`config.mk`:
```
export PLATFORM = asap7
export DESIGN_NAME = wide_add_sequencer_flat
export DESIGN_NICKNAME = d
export VERILOG_FILES = /design/src/rtl/wide_add_sequencer_if.sv /design/src/rtl/wide_add_sequencer.sv /design/src/flat_wrapper.sv
export SDC_FILE = /design/constraint.sdc
export NUM_CORES = 1
export LEC_CHECK = 0
export ABC_AREA = 1
export BUFFER_PORTS_ARGS = -buffer_cell BUFx2_ASAP7_75t_R
export CAP_MARGIN = 10
export CORE_MARGIN = 1
export CORE_UTILIZATION = 39
export CORNER = BC
export DETAILED_ROUTE_END_ITERATION = 10
export PLACE_DENSITY_LB_ADDON = 0.25
export REMOVE_ABC_BUFFERS = 1
export SKIP_LAST_GASP = 1
export SLEW_MARGIN = 25
export SYNTH_ARGS = -nofsm -noshare
export SYNTH_HDL_FRONTEND = slang
export SYNTH_HIERARCHICAL = 1
export SYNTH_MINIMUM_KEEP_SIZE = 0
export SYNTH_SLANG_ARGS = --single-unit
export TNS_END_PERCENT = 10
```
`constraint.sdc`:
```
# times in ps, capacitances in fF
create_clock -name clk -period 450 [get_ports clk]
set_input_delay 45 -clock clk [delete_from_list [all_inputs] [get_ports clk]]
set_output_delay 45 -clock clk [all_outputs]
set_load 0.5 [all_outputs]
```
`src/rtl/wide_add_sequencer_if.sv`:
```
// wide_add_sequencer_if: operand/result handshake bundle for wide_add_sequencer.
interface wide_add_sequencer_if #(parameter int NBYTES = 4);
    logic                  in_valid;
    logic                  in_ready;
    logic [8*NBYTES-1:0]   a_in;
    logic [8*NBYTES-1:0]   b_in;
    logic                  cin;
    logic                  sub;
    logic                  out_valid;
    logic                  out_ready;
    logic [8*NBYTES-1:0]   sum_out;
    logic                  cout;
    logic                  ovf;
    logic                  busy;
    modport master (
        output in_valid, a_in, b_in, cin, sub, out_ready,
        input  in_ready, out_valid, sum_out, cout, ovf, busy
    );
    modport slave (
        input  in_valid, a_in, b_in, cin, sub, out_ready,
        output in_ready, out_valid, sum_out, cout, ovf, busy
    );
endinterface

```
`src/rtl/wide_add_sequencer.sv`:
```
// wide_add_sequencer: byte-serial NBYTES-wide adder reusing one 8-bit carry-select adder.
// Define SEQ_ADD_SUB_EN to enable subtraction (A + ~B + 1) via the sub input.
module CSelectAdder_8bit (
    input  logic [7:0] a,
    input  logic [7:0] b,
    input  logic       cin,
    output logic [7:0] sum,
    output logic       cout
);
    logic [4:0] lo, hi0, hi1;
    assign lo  = {1'b0, a[3:0]} + {1'b0, b[3:0]} + {4'b0, cin};
    // upper nibble precomputed for both carries, low-nibble carry picks one
    assign hi0 = {1'b0, a[7:4]} + {1'b0, b[7:4]};
    assign hi1 = hi0 + 5'd1;
    assign {cout, sum[7:4]} = lo[4] ? hi1 : hi0;
    assign sum[3:0] = lo[3:0];
endmodule

module wide_add_sequencer #(parameter int NBYTES = 4) (
    input logic clk,
    input logic rst_n,
    wide_add_sequencer_if.slave bus
);
    localparam int W  = 8 * NBYTES;
    localparam int IW = $clog2(NBYTES) + 1;
    localparam logic [IW-1:0] LAST = IW'(NBYTES - 1);
    typedef enum logic [1:0] {IDLE, RUN, DONE} state_t;
    state_t state, next_state;
    logic [W-1:0]  a_reg, b_reg, b_eff, sum_reg;
    logic [IW-1:0] idx;
    logic          carry, cout_reg, ovf_reg, init_carry, accept, last;
    logic [7:0]    add_sum;
    logic          add_cout;
    assign accept = state == IDLE && bus.in_valid;
    assign last   = idx == LAST;
`ifdef SEQ_ADD_SUB_EN
    logic sub_reg;
    always_ff @(posedge clk or negedge rst_n)
        if (!rst_n) sub_reg <= 1'b0;
        else if (accept) sub_reg <= bus.sub;
    // the +1 of two's-complement negation enters as the initial carry
    assign b_eff      = sub_reg ? ~b_reg : b_reg;
    assign init_carry = bus.sub | bus.cin;
`else
    assign b_eff      = b_reg;
    assign init_carry = bus.cin;
`endif
    CSelectAdder_8bit u_add (
        .a    (a_reg[{idx, 3'b000} +: 8]),
        .b    (b_eff[{idx, 3'b000} +: 8]),
        .cin  (carry),
        .sum  (add_sum),
        .cout (add_cout)
    );
    always_ff @(posedge clk or negedge rst_n)
        if (!rst_n) state <= IDLE;
        else state <= next_state;
    always_comb begin
        next_state = state;
        case (state)
            IDLE:    next_state = bus.in_valid ? RUN : IDLE;
            RUN:     next_state = last ? DONE : RUN;
            DONE:    next_state = bus.out_ready ? IDLE : DONE;
            default: next_state = IDLE;
        endcase
    end
    always_comb begin
        bus.in_ready  = state == IDLE;
        bus.out_valid = state == DONE;
        bus.busy      = state != IDLE;
    end
    always_ff @(posedge clk or negedge rst_n)
        if (!rst_n) begin
            a_reg    <= '0;
            b_reg    <= '0;
            sum_reg  <= '0;
            idx      <= '0;
            carry    <= 1'b0;
            cout_reg <= 1'b0;
            ovf_reg  <= 1'b0;
        end else if (accept) begin
            a_reg <= bus.a_in;
            b_reg <= bus.b_in;
            idx   <= '0;
            carry <= init_carry;
        end else if (state == RUN) begin
            sum_reg[{idx, 3'b000} +: 8] <= add_sum;
            carry <= add_cout;
            if (last) begin
                cout_reg <= add_cout;
                ovf_reg  <= (a_reg[W-1] == b_eff[W-1]) && (add_sum[7] != a_reg[W-1]);
            end else begin
                idx <= idx + 1'b1;
            end
        end
    assign bus.sum_out = sum_reg;
    assign bus.cout    = cout_reg;
    assign bus.ovf     = ovf_reg;
endmodule
```
`src/flat_wrapper.sv`:
```
// flat-port wrapper written by rule: the top's interface ports become plain ports
module wide_add_sequencer_flat 
#(parameter int NBYTES = 4)
  (clk, rst_n, bus_in_valid, bus_a_in, bus_b_in, bus_cin, bus_sub, bus_out_ready, bus_in_ready, bus_out_valid, bus_sum_out, bus_cout, bus_ovf, bus_busy);
  wide_add_sequencer_if #(.NBYTES(NBYTES)) bus_i ();
  input logic clk;
  input logic rst_n;
  input wire logic [$bits(bus_i.in_valid)-1:0] bus_in_valid;
  input wire logic [$bits(bus_i.a_in)-1:0] bus_a_in;
  input wire logic [$bits(bus_i.b_in)-1:0] bus_b_in;
  input wire logic [$bits(bus_i.cin)-1:0] bus_cin;
  input wire logic [$bits(bus_i.sub)-1:0] bus_sub;
  input wire logic [$bits(bus_i.out_ready)-1:0] bus_out_ready;
  output wire logic [$bits(bus_i.in_ready)-1:0] bus_in_ready;
  output wire logic [$bits(bus_i.out_valid)-1:0] bus_out_valid;
  output wire logic [$bits(bus_i.sum_out)-1:0] bus_sum_out;
  output wire logic [$bits(bus_i.cout)-1:0] bus_cout;
  output wire logic [$bits(bus_i.ovf)-1:0] bus_ovf;
  output wire logic [$bits(bus_i.busy)-1:0] bus_busy;
  assign bus_i.in_valid = bus_in_valid;
  assign bus_i.a_in = bus_a_in;
  assign bus_i.b_in = bus_b_in;
  assign bus_i.cin = bus_cin;
  assign bus_i.sub = bus_sub;
  assign bus_i.out_ready = bus_out_ready;
  assign bus_in_ready = bus_i.in_ready;
  assign bus_out_valid = bus_i.out_valid;
  assign bus_sum_out = bus_i.sum_out;
  assign bus_cout = bus_i.cout;
  assign bus_ovf = bus_i.ovf;
  assign bus_busy = bus_i.busy;
  wide_add_sequencer #(.NBYTES(NBYTES)) u_core (.clk(clk), .rst_n(rst_n), .bus(bus_i));
endmodule
```
Word-level counts from Yosys, hierarchy flattened
Index checks and enable logic that the tools add are counted.
{ "op_classes": {"n_bitwise": 1, "n_addsub": 6, "reduce_logical": 8, "n_eq_ne": 6, "shift": 4, "muxes": 11} }
{ "ops": {"columns": ["op", "count"], "rows": [
  ["$shiftx 32x7->8", 2],
  ["$bwmux 32", 1],
  ["$shift 8x8->32 const A", 1],
  ["$shiftx 8x8->32", 1],
  ["$add 4x4->5", 2],
  ["$mux 3", 3],
  ["$neg 6->8", 1],
  ["$pmux 2 s3", 1],
  ["$add 5x1->5", 1],
  ["$add 5x1->5 const B", 1],
  ["$mux 5", 1],
  ["$mux 2", 2],
  ["$reduce_and 2->1", 2],
  ["$reduce_bool 2->1", 2],
  ["$add 3x1->3 const B", 1],
  ["$eq 3x2->1 const B", 1],
  ["$mux 1", 3],
  ["$reduce_and 3->1", 1],
  ["$eq 2x1->1 const B", 1],
  ["$eq 2x2->1 const B", 1],
  ["$logic_and 1x1->1", 2],
  ["$logic_not 2->1", 1],
  ["$ne 2x1->1 const B", 1],
  ["$eq 1x1->1", 1],
  ["2 further kinds", 2]
]} }
{ "totals": {"wordCells": 44, "output_inout_bits": 37, "inputBits": 70, "reg_bits": 104} }

Depth between registers and ports, before layout
Gate-level depths: netlist of the first run.
{ "depth": {"depth_word": 6, "ltp_mapped": 18, "ltp_nobuf": 16} }

By module
The synthesis of the first run kept the hierarchy.
{ "modules_own_cells": {"columns": ["module", "seq_area_each_um2", "instances", "cells_per_inst", "area_per_inst_um2"], "rows": [
  ["wide_add_sequencer", 39.424, 1, 562, 86.386],
  ["CSelectAdder_8bit", 0.000, 1, 38, 4.564]
]} }

Worst setup path before layout of the first run
Ideal clock, no wire load.
{ "synth_path": {"kind": "reg-to-reg", "start": "reg u_core.idx[0]", "end": "reg u_core.sum_reg[10] (netlist: u_core/bus.sum_out[10])", "t_arrival_ps": 335.2, "t_required_ps": 434.8, "setup_time_ps": 15.2, "synth_period_minus_slack_ps": 350.4, "path_stages_with_launch": 13, "path_buffers": 3, "setup_slack_ps": 99.6, "cell_sequence": "DFFASRHQNx1 BUFx6f BUFx12f BUFx2 NOR2x1 OAI21x1 AOI21x1 FAx1 INVx1 FAx1 FAx1 NOR3x1 NOR2x1"} }
{ "synth_between": {"elab_cells_between_ends": 11, "cone_classes": "add/sub: 5; shift: 4; mux: 2"} }
{ "synth_rtl": {"columns": ["element", "line", "source"], "rows": [
  ["from (decl)", "wide_add_sequencer.sv:30", "logic [IW-1:0] idx;"],
  ["from (signal assigned)", "wide_add_sequencer.sv:93", "idx <= idx + 1'b1;"],
  ["$shiftx 32x7->8 (on tied branches)", "wide_add_sequencer.sv:49, wide_add_sequencer.sv:50", null],
  ["$add 4x4->5 (*)", "wide_add_sequencer.sv:11", "assign lo = {1'b0, a[3:0]} + {1'b0, b[3:0]} + {4'b0, cin};"],
  ["$add 5x1->5 (*)", "wide_add_sequencer.sv:11", null],
  ["via u_core.add_sum[2]", "wide_add_sequencer.sv:32", "logic [7:0] add_sum;"],
  ["$shiftx 8x8->32 (*)", "wide_add_sequencer.sv:87", "sum_reg[{idx, 3'b000} +: 8] <= add_sum;"],
  ["$bwmux 32 (*)", "wide_add_sequencer.sv:87", null],
  ["to (signal, indexed assignment)", "wide_add_sequencer.sv:87", null],
  ["to (decl)", "wide_add_sequencer.sv:29", "logic [W-1:0] a_reg, b_reg, b_eff, sum_reg;"]
]} }
The timed path passes the listed nets; every way through them passes the cells marked *.
A chain may end at the register's enable or synchronous reset.

Final worst setup path of the first run
{ "layout_path": {"start": "reg u_core.idx[2]", "end": "reg u_core.sum_reg[18] (netlist: u_core/bus.sum_out[18])"} }
The elaborated chain is that of the path after synthesis.

==> results.ini, run 1 <==
[timing]
rsz0062_at_grt=no
whs_ps=6.10
max_slew_margin_pct=33.9
drv_slew=0
setup_viol=0
period_share_pct=86.7
clock-skew-final_ps=3.92
hold_viol_final=0
max_freq_ghz=2.56
period_needed_ps=390
max_slew.worst_pin.slew_ps=212

[worst_setup_path]
path_depth=8
timing.rr.end=u_core/bus.sum_out[18]
crit_fanout=12
crit_required_ps=487
cp_slowest_cell=FAx1
rrSetupSlack_ps=60
slowest_delay_ps=121
path_cells=INVx2, AOI21x1, FAx1, INVx1, FAx1, FAx1, NOR3x1, NOR2x1
worstSetupEndpoint=u_core/bus.sum_out[18]
rr_worst_depth=8
worstSetupEndpointType=flip-flop
start_kind=flip-flop
critical_path_class=flip-flop to flip-flop
path_delay_family=adder cells
cp.arrival_ps=427
cp-startpoint=u_core/idx[2]
path_buf_inv=2
cp_common_cell=FAx1
r2r-start=u_core/idx[2]

[die]
die_y_um=17.3
dieArea_um2=298
die_w_um=17.3
initial_utilization_pct=39.5
core-area_um2=230
row_count=56
ios=107

[clock_network]
clk_transition_reported_paths_ps=22
cts_max_path_buffers=2
cts_buffers=9
clock-sinks=104
clk_latency_ps=50
root_buffer=BUFx4
cts_max_level=3
tritoncts=done

[finish]
layout.nets=866
area_growth_syn_to_layout_pct=15.6
drive_gt1_share_pct=29.9
n_antenna_cell=0
num-fill-cells=1192

[flow_run]
cap_viol_max_count=0

[drt]
dr.pass1.iters=3
num_vias=5625
detail-route-antenna-nets=0
wl_per_cell_um=1.86
drc=0
drt_iter0_drc=102
wl_um=1690
routed_via_density=6.20

[synth]
synth_top_area_share_pct=43.3
yosysSeqAreaShare_pct=43.3
synth_flop_cell=DFFASRHQNx1
synth_cells=600
synthTopCellsByArea=DFFASRHQNx1 (43%), NOR2x1 (9.1%), OAI21x1 (7.3%)
async_reset_ff_share_pct=100
synth.distinct_cells=33
yosysTopAreaCell=DFFASRHQNx1
ys_warn_count=34
synth-seq-cells=104
syn_area_um2=91.0
synth.avg_cell_area_um2=0.152

[global_routing]
grt_max_degree=56
grt-ovfl-total=0
grt_pass1_wl_um=2780
grt_pass1_vias=5523
groute.usage.overall_pct=7.16

[placement]
dp_hpwl_um=1240
portBuffers=105
place_congestion=0.525

[outcome]
status=finished, final reports clean

[hold_path]
min_path_type=input port to flip-flop

==> what timing repair did <==
item	4_1_cts	5_1_grt
setup buffers	0	0
endpoints found under the hold margin	1	0
hold buffers	1	0
gates resized for setup	0	0
==> per-layer routing <==
| metal | share of wire, % | wire length, um | track usage, % | vias to the layer above |
|---|---|---|---|---|
| M2 | 39 | 664 | 16.5 | 3138 |
| M6 | 0 | 0 | 0 | 0 |
| M5 | 3.5 | 60 | 2.33 | 0 |
| M4 | 7.8 | 132 | 2.29 | 60 |
| M3 | 49 | 834 | 14.1 | 264 |
| M1 | - | - | - | 2163 |
| M7 | 0 | 0 | 0 | - |
==> layout by cell type (no fill, tap or decap), types with 5 or more instances in the layout <==
cell         instances
BUFx2              107
INVx1               52
DFFASRHQNx1        104
BUFx4                9
NOR2x2               9
NOR2x1              95
OAI21x1             57
BUFx6f               5
FAx1                 5
NOR3x2               7
OA21x2              64
INVx2                7
NAND2x2              5
TIEHIx1            104
AOI21x1             43
NAND2x1             68
NOR3x1              19
==> tightest hold or removal path, stage by stage <==
cell and delay, ps:
BUFx2 11, NOR2x1 7, AOI21x1 6
==> worst min path at each step <==
stage                                      from               endpoint  slack, ps  cells past startpoint
after floorplan                           rst_n        u_core/a_reg[0]         28                      0
after CTS                               bus_cin           u_core/carry          4                      3
final                                   bus_cin           u_core/carry          6                      3
after global placement    u_core/bus.sum_out[5]  u_core/bus.sum_out[5]         45                      3
after detailed placement  u_core/bus.sum_out[1]  u_core/bus.sum_out[1]         45                      3
after global routing               bus_b_in[12]       u_core/b_eff[12]          2                      2
==> cells by family (layout without fill, tap and decap cells) <==
kind of cell,count (synthesis),after routing,share of synthesized area (%)
other cells,1,104,0.0481
fa+ha+maj,5,5,1.12
xor+xnor,7,7,1.28
buf+inv,99,191,7.87
simple gates,214,214,25.6
compound gates,170,170,20.8
flops,104,104,43.3
==> per-stage QoR <==
| stage | setup TNS (ps) | cells | setup WS (ps) | instance area (um2) | utilization [%] |
|---|---|---|---|---|---|
| 6_report | 0 | 907 | 59.8 | 105 | 45.6 |
| 5_1_grt | 0 | 907 | 39.7 | 105 | 45.6 |
| 4_1_cts | 0 | 907 | 54.3 | 105 | 45.6 |
| 3_5_place_dp | 0 | 891 | 57.5 | 103 | 44.8 |
| 3_3_place_gp | 0 | 891 | 61.0 | 103 | 44.8 |
| 2_1_floorplan | -2166 | 665 | -106 | 91.1 | - |
==> Yosys cell counts, types with 3 or more instances <==
cell type / n
FAx1: 5
XOR2x1: 3
NAND2x2: 5
NAND2x1: 68
BUFx3: 9
INVx1: 52
INVx2: 7
BUFx6f: 8
NOR2x2: 9
AOI21x1: 43
DFFASRHQNx1: 104
BUFx2: 15
NOR2x1: 95
XOR2x2: 3
OAI21x1: 57
BUFx12f: 4
OA21x2: 64
AND2x2: 4
NOR3x2: 7
NAND3x2: 4
NOR3x1: 19
==> final cells by class <==
class                      instances  area (um2)  share of cell area (%)
clock buffer                      14        1.81                    1.72
multi-input combinational        396        44.3                    42.2
clock inverter                     1      0.0875                  0.0832
tap                              112        3.27                    3.11
sequential                       104        39.4                    37.5
tie                              104        4.55                    4.33
inverter                          61        2.83                    2.69
timing repair buffer             115        8.81                    8.38
Power of run 1 is not shown: default switching activity piles up to over one toggle a cycle in this logic, so the estimate is an artifact.
==> run 2: changes to the inputs <==
BUFFER_PORTS_ARGS = -buffer_cell BUFx4_ASAP7_75t_R   (was -buffer_cell BUFx2_ASAP7_75t_R)
==> run 2 against run 1 <==
Sequential share of layout area is 1.3 points lower. Register-to-register slack got worse by 4 ps. Final cell count is 0.66% higher.
==> results.ini, run 2 (synthesized netlist as in run 1, its figures left out) <==
[clock_network]
cts_max_level=3  ; unchanged
clk_latency_ps=50  ; about the same
hold_buffers=0  ; -1
ctsResizeCount=0  ; unchanged
cts_setup_buffers=0  ; unchanged
cts_buffers=9  ; unchanged
clk_transition_reported_paths_ps=22  ; about the same
cts_max_path_buffers=2  ; unchanged
tritoncts=done
clock-sinks=104  ; unchanged
root_buffer=BUFx4

[worst_setup_path]
path_delay_family=adder cells
start_kind=flip-flop
critical_path_class=flip-flop to flip-flop
slowest_delay_ps=118  ; -3 ps
path_cells=INVx2, AOI21x1, FAx1, INVx1, FAx1, FAx1, NOR3x1, NOR2x1
crit_fanout=12  ; unchanged
crit_required_ps=486  ; about the same
path_buf_inv=2  ; unchanged
cp_common_cell=FAx1
worstSetupEndpointType=flip-flop
cp_slowest_cell=FAx1
cp.arrival_ps=431  ; +4 ps

[placement]
placed_area_um2=106  ; +3.1%
dp.cells=894  ; +0.34%
place_congestion=0.522  ; -0.55%
dp_hpwl_um=1240  ; about the same
portBuffers=105  ; unchanged

[global_routing]
grt_pass1_vias=5559  ; +0.65%
grt_max_degree=105  ; +88%
groute.usage.overall_pct=7.28  ; +0.11 points
grt_pass1_wl_um=2810  ; +1.2%
grt-ovfl-total=0  ; unchanged

[drt]
m3_length_um=853  ; +2.3%
drc=0  ; unchanged
drt_iter0_drc=83  ; -19%
wl_um=1710  ; +1.3%
detail-route-antenna-nets=0  ; unchanged
dr.pass1.iters=3  ; unchanged
routed_via_density=6.23  ; +0.40%
dr_wl_m4_um=105  ; -20%
wl_per_cell_um=1.88  ; +0.64%
num_vias=5685  ; +1.1%
drt-m2-wl_um=701  ; +5.6%

[timing]
drv_slew=0  ; unchanged
hold_viol_final=0  ; unchanged
setup_viol=0  ; unchanged
max_slew_margin_pct=43.2  ; +9.3 points
max_slew.worst_pin.slew_ps=182  ; -29.7 ps
rsz0062_at_grt=no
clock-skew-final_ps=3.83  ; -0.0894 ps
period_share_pct=87.7  ; +0.94 points
period_needed_ps=394  ; +4.25 ps
max_freq_ghz=2.54  ; -1.1%

[finish]
layout_commonest_cell=BUFx4
layout.nets=871  ; +0.58%
layout_common_cells=BUFx4 (114), DFFASRHQNx1 (104), TIEHIx1 (104)
drive_gt1_share_pct=30.5  ; +0.52 points
fin_area_um2=109  ; +3.7%
n_antenna_cell=0  ; unchanged
final_cells=913  ; +0.66%
area_growth_syn_to_layout_pct=19.8
num-fill-cells=1132  ; -5.0%

[die]
row_count=56  ; unchanged
initial_utilization_pct=39.5  ; unchanged
die_w_um=17.3  ; unchanged
die_y_um=17.3  ; unchanged
core-area_um2=230  ; unchanged
ios=107  ; unchanged
dieArea_um2=298  ; unchanged

[flow_run]
cap_viol_max_count=0  ; unchanged

[hold_path]
min_path_type=input port to async pin

[outcome]
status=finished, final reports clean

-- run 2: worst paths after layout --
kind	from	slack [ps]	end	cells after the start
worst max-delay path	u_core/idx[2]	56	u_core/bus.sum_out[18]	8
worst max register to register	u_core/idx[2]	56	u_core/bus.sum_out[18]	8
worst min-delay path	rst_n	10	u_core/bus.sum_out[16]	2
max in group asynchronous	rst_n	376	u_core/b_eff[27]	3
min in group clk	bus_b_in[4]	12	u_core/b_eff[4]	2
worst min register to register	u_core/bus.sum_out[2]	45	u_core/bus.sum_out[2]	3
-- run 2: stage by stage --
step                util [%]  setup WS (ps)  hold slack, ps  TNS [ps]
global placement        46.2           59.2            44.7         0
floorplan                  -           -106            28.1     -2166
finish                  47.3           55.5            10.3         0
CTS                     47.0           52.1           0.930         0
global route            47.3           33.4            8.09         0
detailed placement      46.2           53.4            45.1         0
-- run 2: area by class of cell --
class                           instances  area [um2]  share of cell area [%]
Tap cell                              112        3.27                    3.00
Tie cell                              104        4.55                    4.17
Inverter                               61        2.83                    2.60
Sequential cell                       104        39.4                    36.2
Multi-Input combinational cell        396        44.3                    40.7
Clock buffer                           15        1.92                    1.77
Timing Repair Buffer                  120        12.6                    11.6
Clock inverter                          1      0.0729                  0.0669
-- run 2: per-layer routing --
metal / vias up / track usage [%] / share of wire (%)
M7: - / 0 / 0
M5: 0 / 2.16 / 3.0
M6: 0 / 0 / 0
M4: 56 / 1.95 / 6.1
M1: 2173 / - / -
M3: 239 / 14.1 / 50
M2: 3217 / 17.6 / 41
Power of run 2 is left out for the same reason.
==> run 3: changes to the inputs <==
CORE_UTILIZATION = 57   (was 39)
==> run 3 against run 2 <==
Non-clock buffer count fell by 5. Design area fell by 1.1%. Critical path depth rose by 7. Global-route usage rose by 2.4 points. Critical endpoint is now u_core/bus.ovf.
==> results.ini, run 3 (synthesized netlist as in run 1, its figures left out) <==
[clock_network]
clk_latency_ps=50  ; about the same
ctsResizeCount=0  ; unchanged
cts_setup_buffers=0  ; unchanged
cts_max_path_buffers=2  ; unchanged
root_buffer=BUFx4
cts_max_level=3  ; unchanged
cts_buffers=9  ; unchanged
clock-sinks=104  ; unchanged
tritoncts=done
clk_transition_reported_paths_ps=22  ; about the same

[finish]
layout.nets=866  ; -0.57%
area_growth_syn_to_layout_pct=18.5
layout_common_cells=BUFx4 (114), DFFASRHQNx1 (104), TIEHIx1 (104)
layout_commonest_cell=BUFx4
drive_gt1_share_pct=30.0  ; -0.44 points
num-fill-cells=787  ; -30%
fin_area_um2=108  ; -1.1%
n_antenna_cell=0  ; unchanged

[worst_setup_path]
worstSetupEndpoint=u_core/bus.ovf
slowest_delay_ps=56  ; -62 ps
worstSetupEndpointType=flip-flop
crit_fanout=38  ; +26
cp_common_cell=NOR2x1
rrSetupSlack_ps=53  ; -3 ps
cp.arrival_ps=434  ; +3 ps
crit_required_ps=487  ; about the same
cp_slowest_cell=BUFx3
rr_worst_depth=15  ; +7
path_cells=BUFx3, NOR2x1, OAI21x1, AOI21x1, FAx1, INVx1, FAx1, NOR2x1, NOR2x1, AOI21x1, NAND3x1, XOR2x1, AND3x1, NOR2x1, OAI21x1
critical_path_class=flip-flop to flip-flop
r2r-start=u_core/idx[0]
cp-startpoint=u_core/idx[0]
start_kind=flip-flop
timing.rr.end=u_core/bus.ovf

[drt]
detail-route-antenna-nets=0  ; unchanged
drt_iter0_drc=74  ; -11%
drc=0  ; unchanged
routed_via_density=6.45  ; +3.6%
wl_per_cell_um=1.79  ; -4.4%
dr.pass1.iters=4  ; +1
wl_um=1590  ; -7.0%
num_vias=5726  ; +0.72%

[die]
core-area_um2=156  ; -32%
dieArea_um2=214  ; -28%
die_w_um=14.6  ; -15%
ios=107  ; unchanged
die_y_um=14.6  ; -15%
row_count=46  ; -18%
initial_utilization_pct=58.2  ; +19 points

[global_routing]
grt_max_degree=105  ; unchanged
grt_pass1_wl_um=2670  ; -5.2%
grt-ovfl-total=0  ; unchanged
groute.usage.overall_pct=9.64  ; +2.4 points
grt_pass1_vias=5575  ; +0.29%

[timing]
hold_viol_final=0  ; unchanged
period_needed_ps=397  ; +2.96 ps
rsz0062_at_grt=no
clock-skew-final_ps=4.12  ; +0.294 ps
max_slew_margin_pct=37.5  ; -5.7 points
setup_viol=0  ; unchanged
max_slew.worst_pin.slew_ps=200  ; +18.3 ps
max_freq_ghz=2.52  ; -0.74%
drv_slew=0  ; unchanged
period_share_pct=88.3  ; +0.66 points

[placement]
placed_area_um2=105  ; -0.80%
place_congestion=0.553  ; +6.0%
dp_hpwl_um=1160  ; -6.9%
portBuffers=105  ; unchanged

[flow_run]
cap_viol_max_count=0  ; unchanged

[outcome]
status=finished, final reports clean

[hold_path]
min_path_type=input port to flip-flop

==> run 3: changes by cell type in the layout (fill, tap and decap cells not counted), sizes merged <==
cell	change
INV	-1
BUF	-4
==> run 3: what timing repair did <==
action,in CTS,in global routing
endpoints found under the setup margin,0,0
endpoints found under the hold margin,0,1
hold buffers,0,1
==> run 3: layout make-up <==
type / instances / area [um2] / share of cell area [%]
clock buffers: 16 / 2.26 / 2.10
inverters: 61 / 2.83 / 2.62
multi-input cells: 396 / 44.3 / 41.1
flip-flops and latches: 104 / 39.4 / 36.6
well taps: 92 / 2.68 / 2.49
tie cells: 104 / 4.55 / 4.22
repair buffers: 115 / 11.7 / 10.9
==> run 3: routing by layer <==
| metal | part of all wire (%) | wire (um) | global-route usage (%) | vias to the layer above |
|---|---|---|---|---|
| M1 | - | - | - | 2161 |
| M2 | 36 | 578 | 21.7 | 3226 |
| M3 | 52 | 826 | 19.7 | 275 |
| M4 | 7.7 | 122 | 3.02 | 61 |
| M5 | 3.8 | 60 | 2.91 | 3 |
| M6 | 0.31 | 5 | 0 | 0 |
| M7 | 0 | 0 | 0 | - |
==> run 3: how the worst min path moves through the flow <==
stage	from	to	slack [ps]	cells past startpoint
6_report	bus_a_in[0]	u_core/a_reg[0]	12	2
5_1_grt	bus_b_in[21]	u_core/b_eff[21]	8	2
4_1_cts	bus_out_ready	u_core/state[1]	2	2
3_5_place_dp	u_core/bus.sum_out[4]	u_core/bus.sum_out[4]	45	3
3_3_place_gp	u_core/bus.sum_out[0]	u_core/bus.sum_out[0]	45	3
2_1_floorplan	rst_n	u_core/a_reg[0]	28	0
==> run 3: metrics by stage <==
stage / hold slack [ps] / TNS, ps / std cells / utilization (%) / setup WS [ps]
finish: 12.0 / 0 / 888 / 69.0 / 52.6
CTS: 2.05 / 0 / 887 / 68.9 / 55.0
floorplan: 28.1 / -2166 / 665 / - / -106
detailed placement: 45.5 / 0 / 871 / 67.5 / 59.7
global route: 8.35 / 0 / 888 / 69.0 / 37.2
global placement: 44.8 / 0 / 871 / 67.5 / 64.3
==> run 3: worst max-delay path: cells and delay by family (launching register included) <==
kind,cells,cell delay (ps)
DFF,1,48
adders and majority gates,2,55
buffers and inverters,2,68
xor gates and xnor gates,1,38
and+or+nand+nor,6,105
AOI/OAI and AO/OA,4,52
Power of run 3 is left out for the same reason.
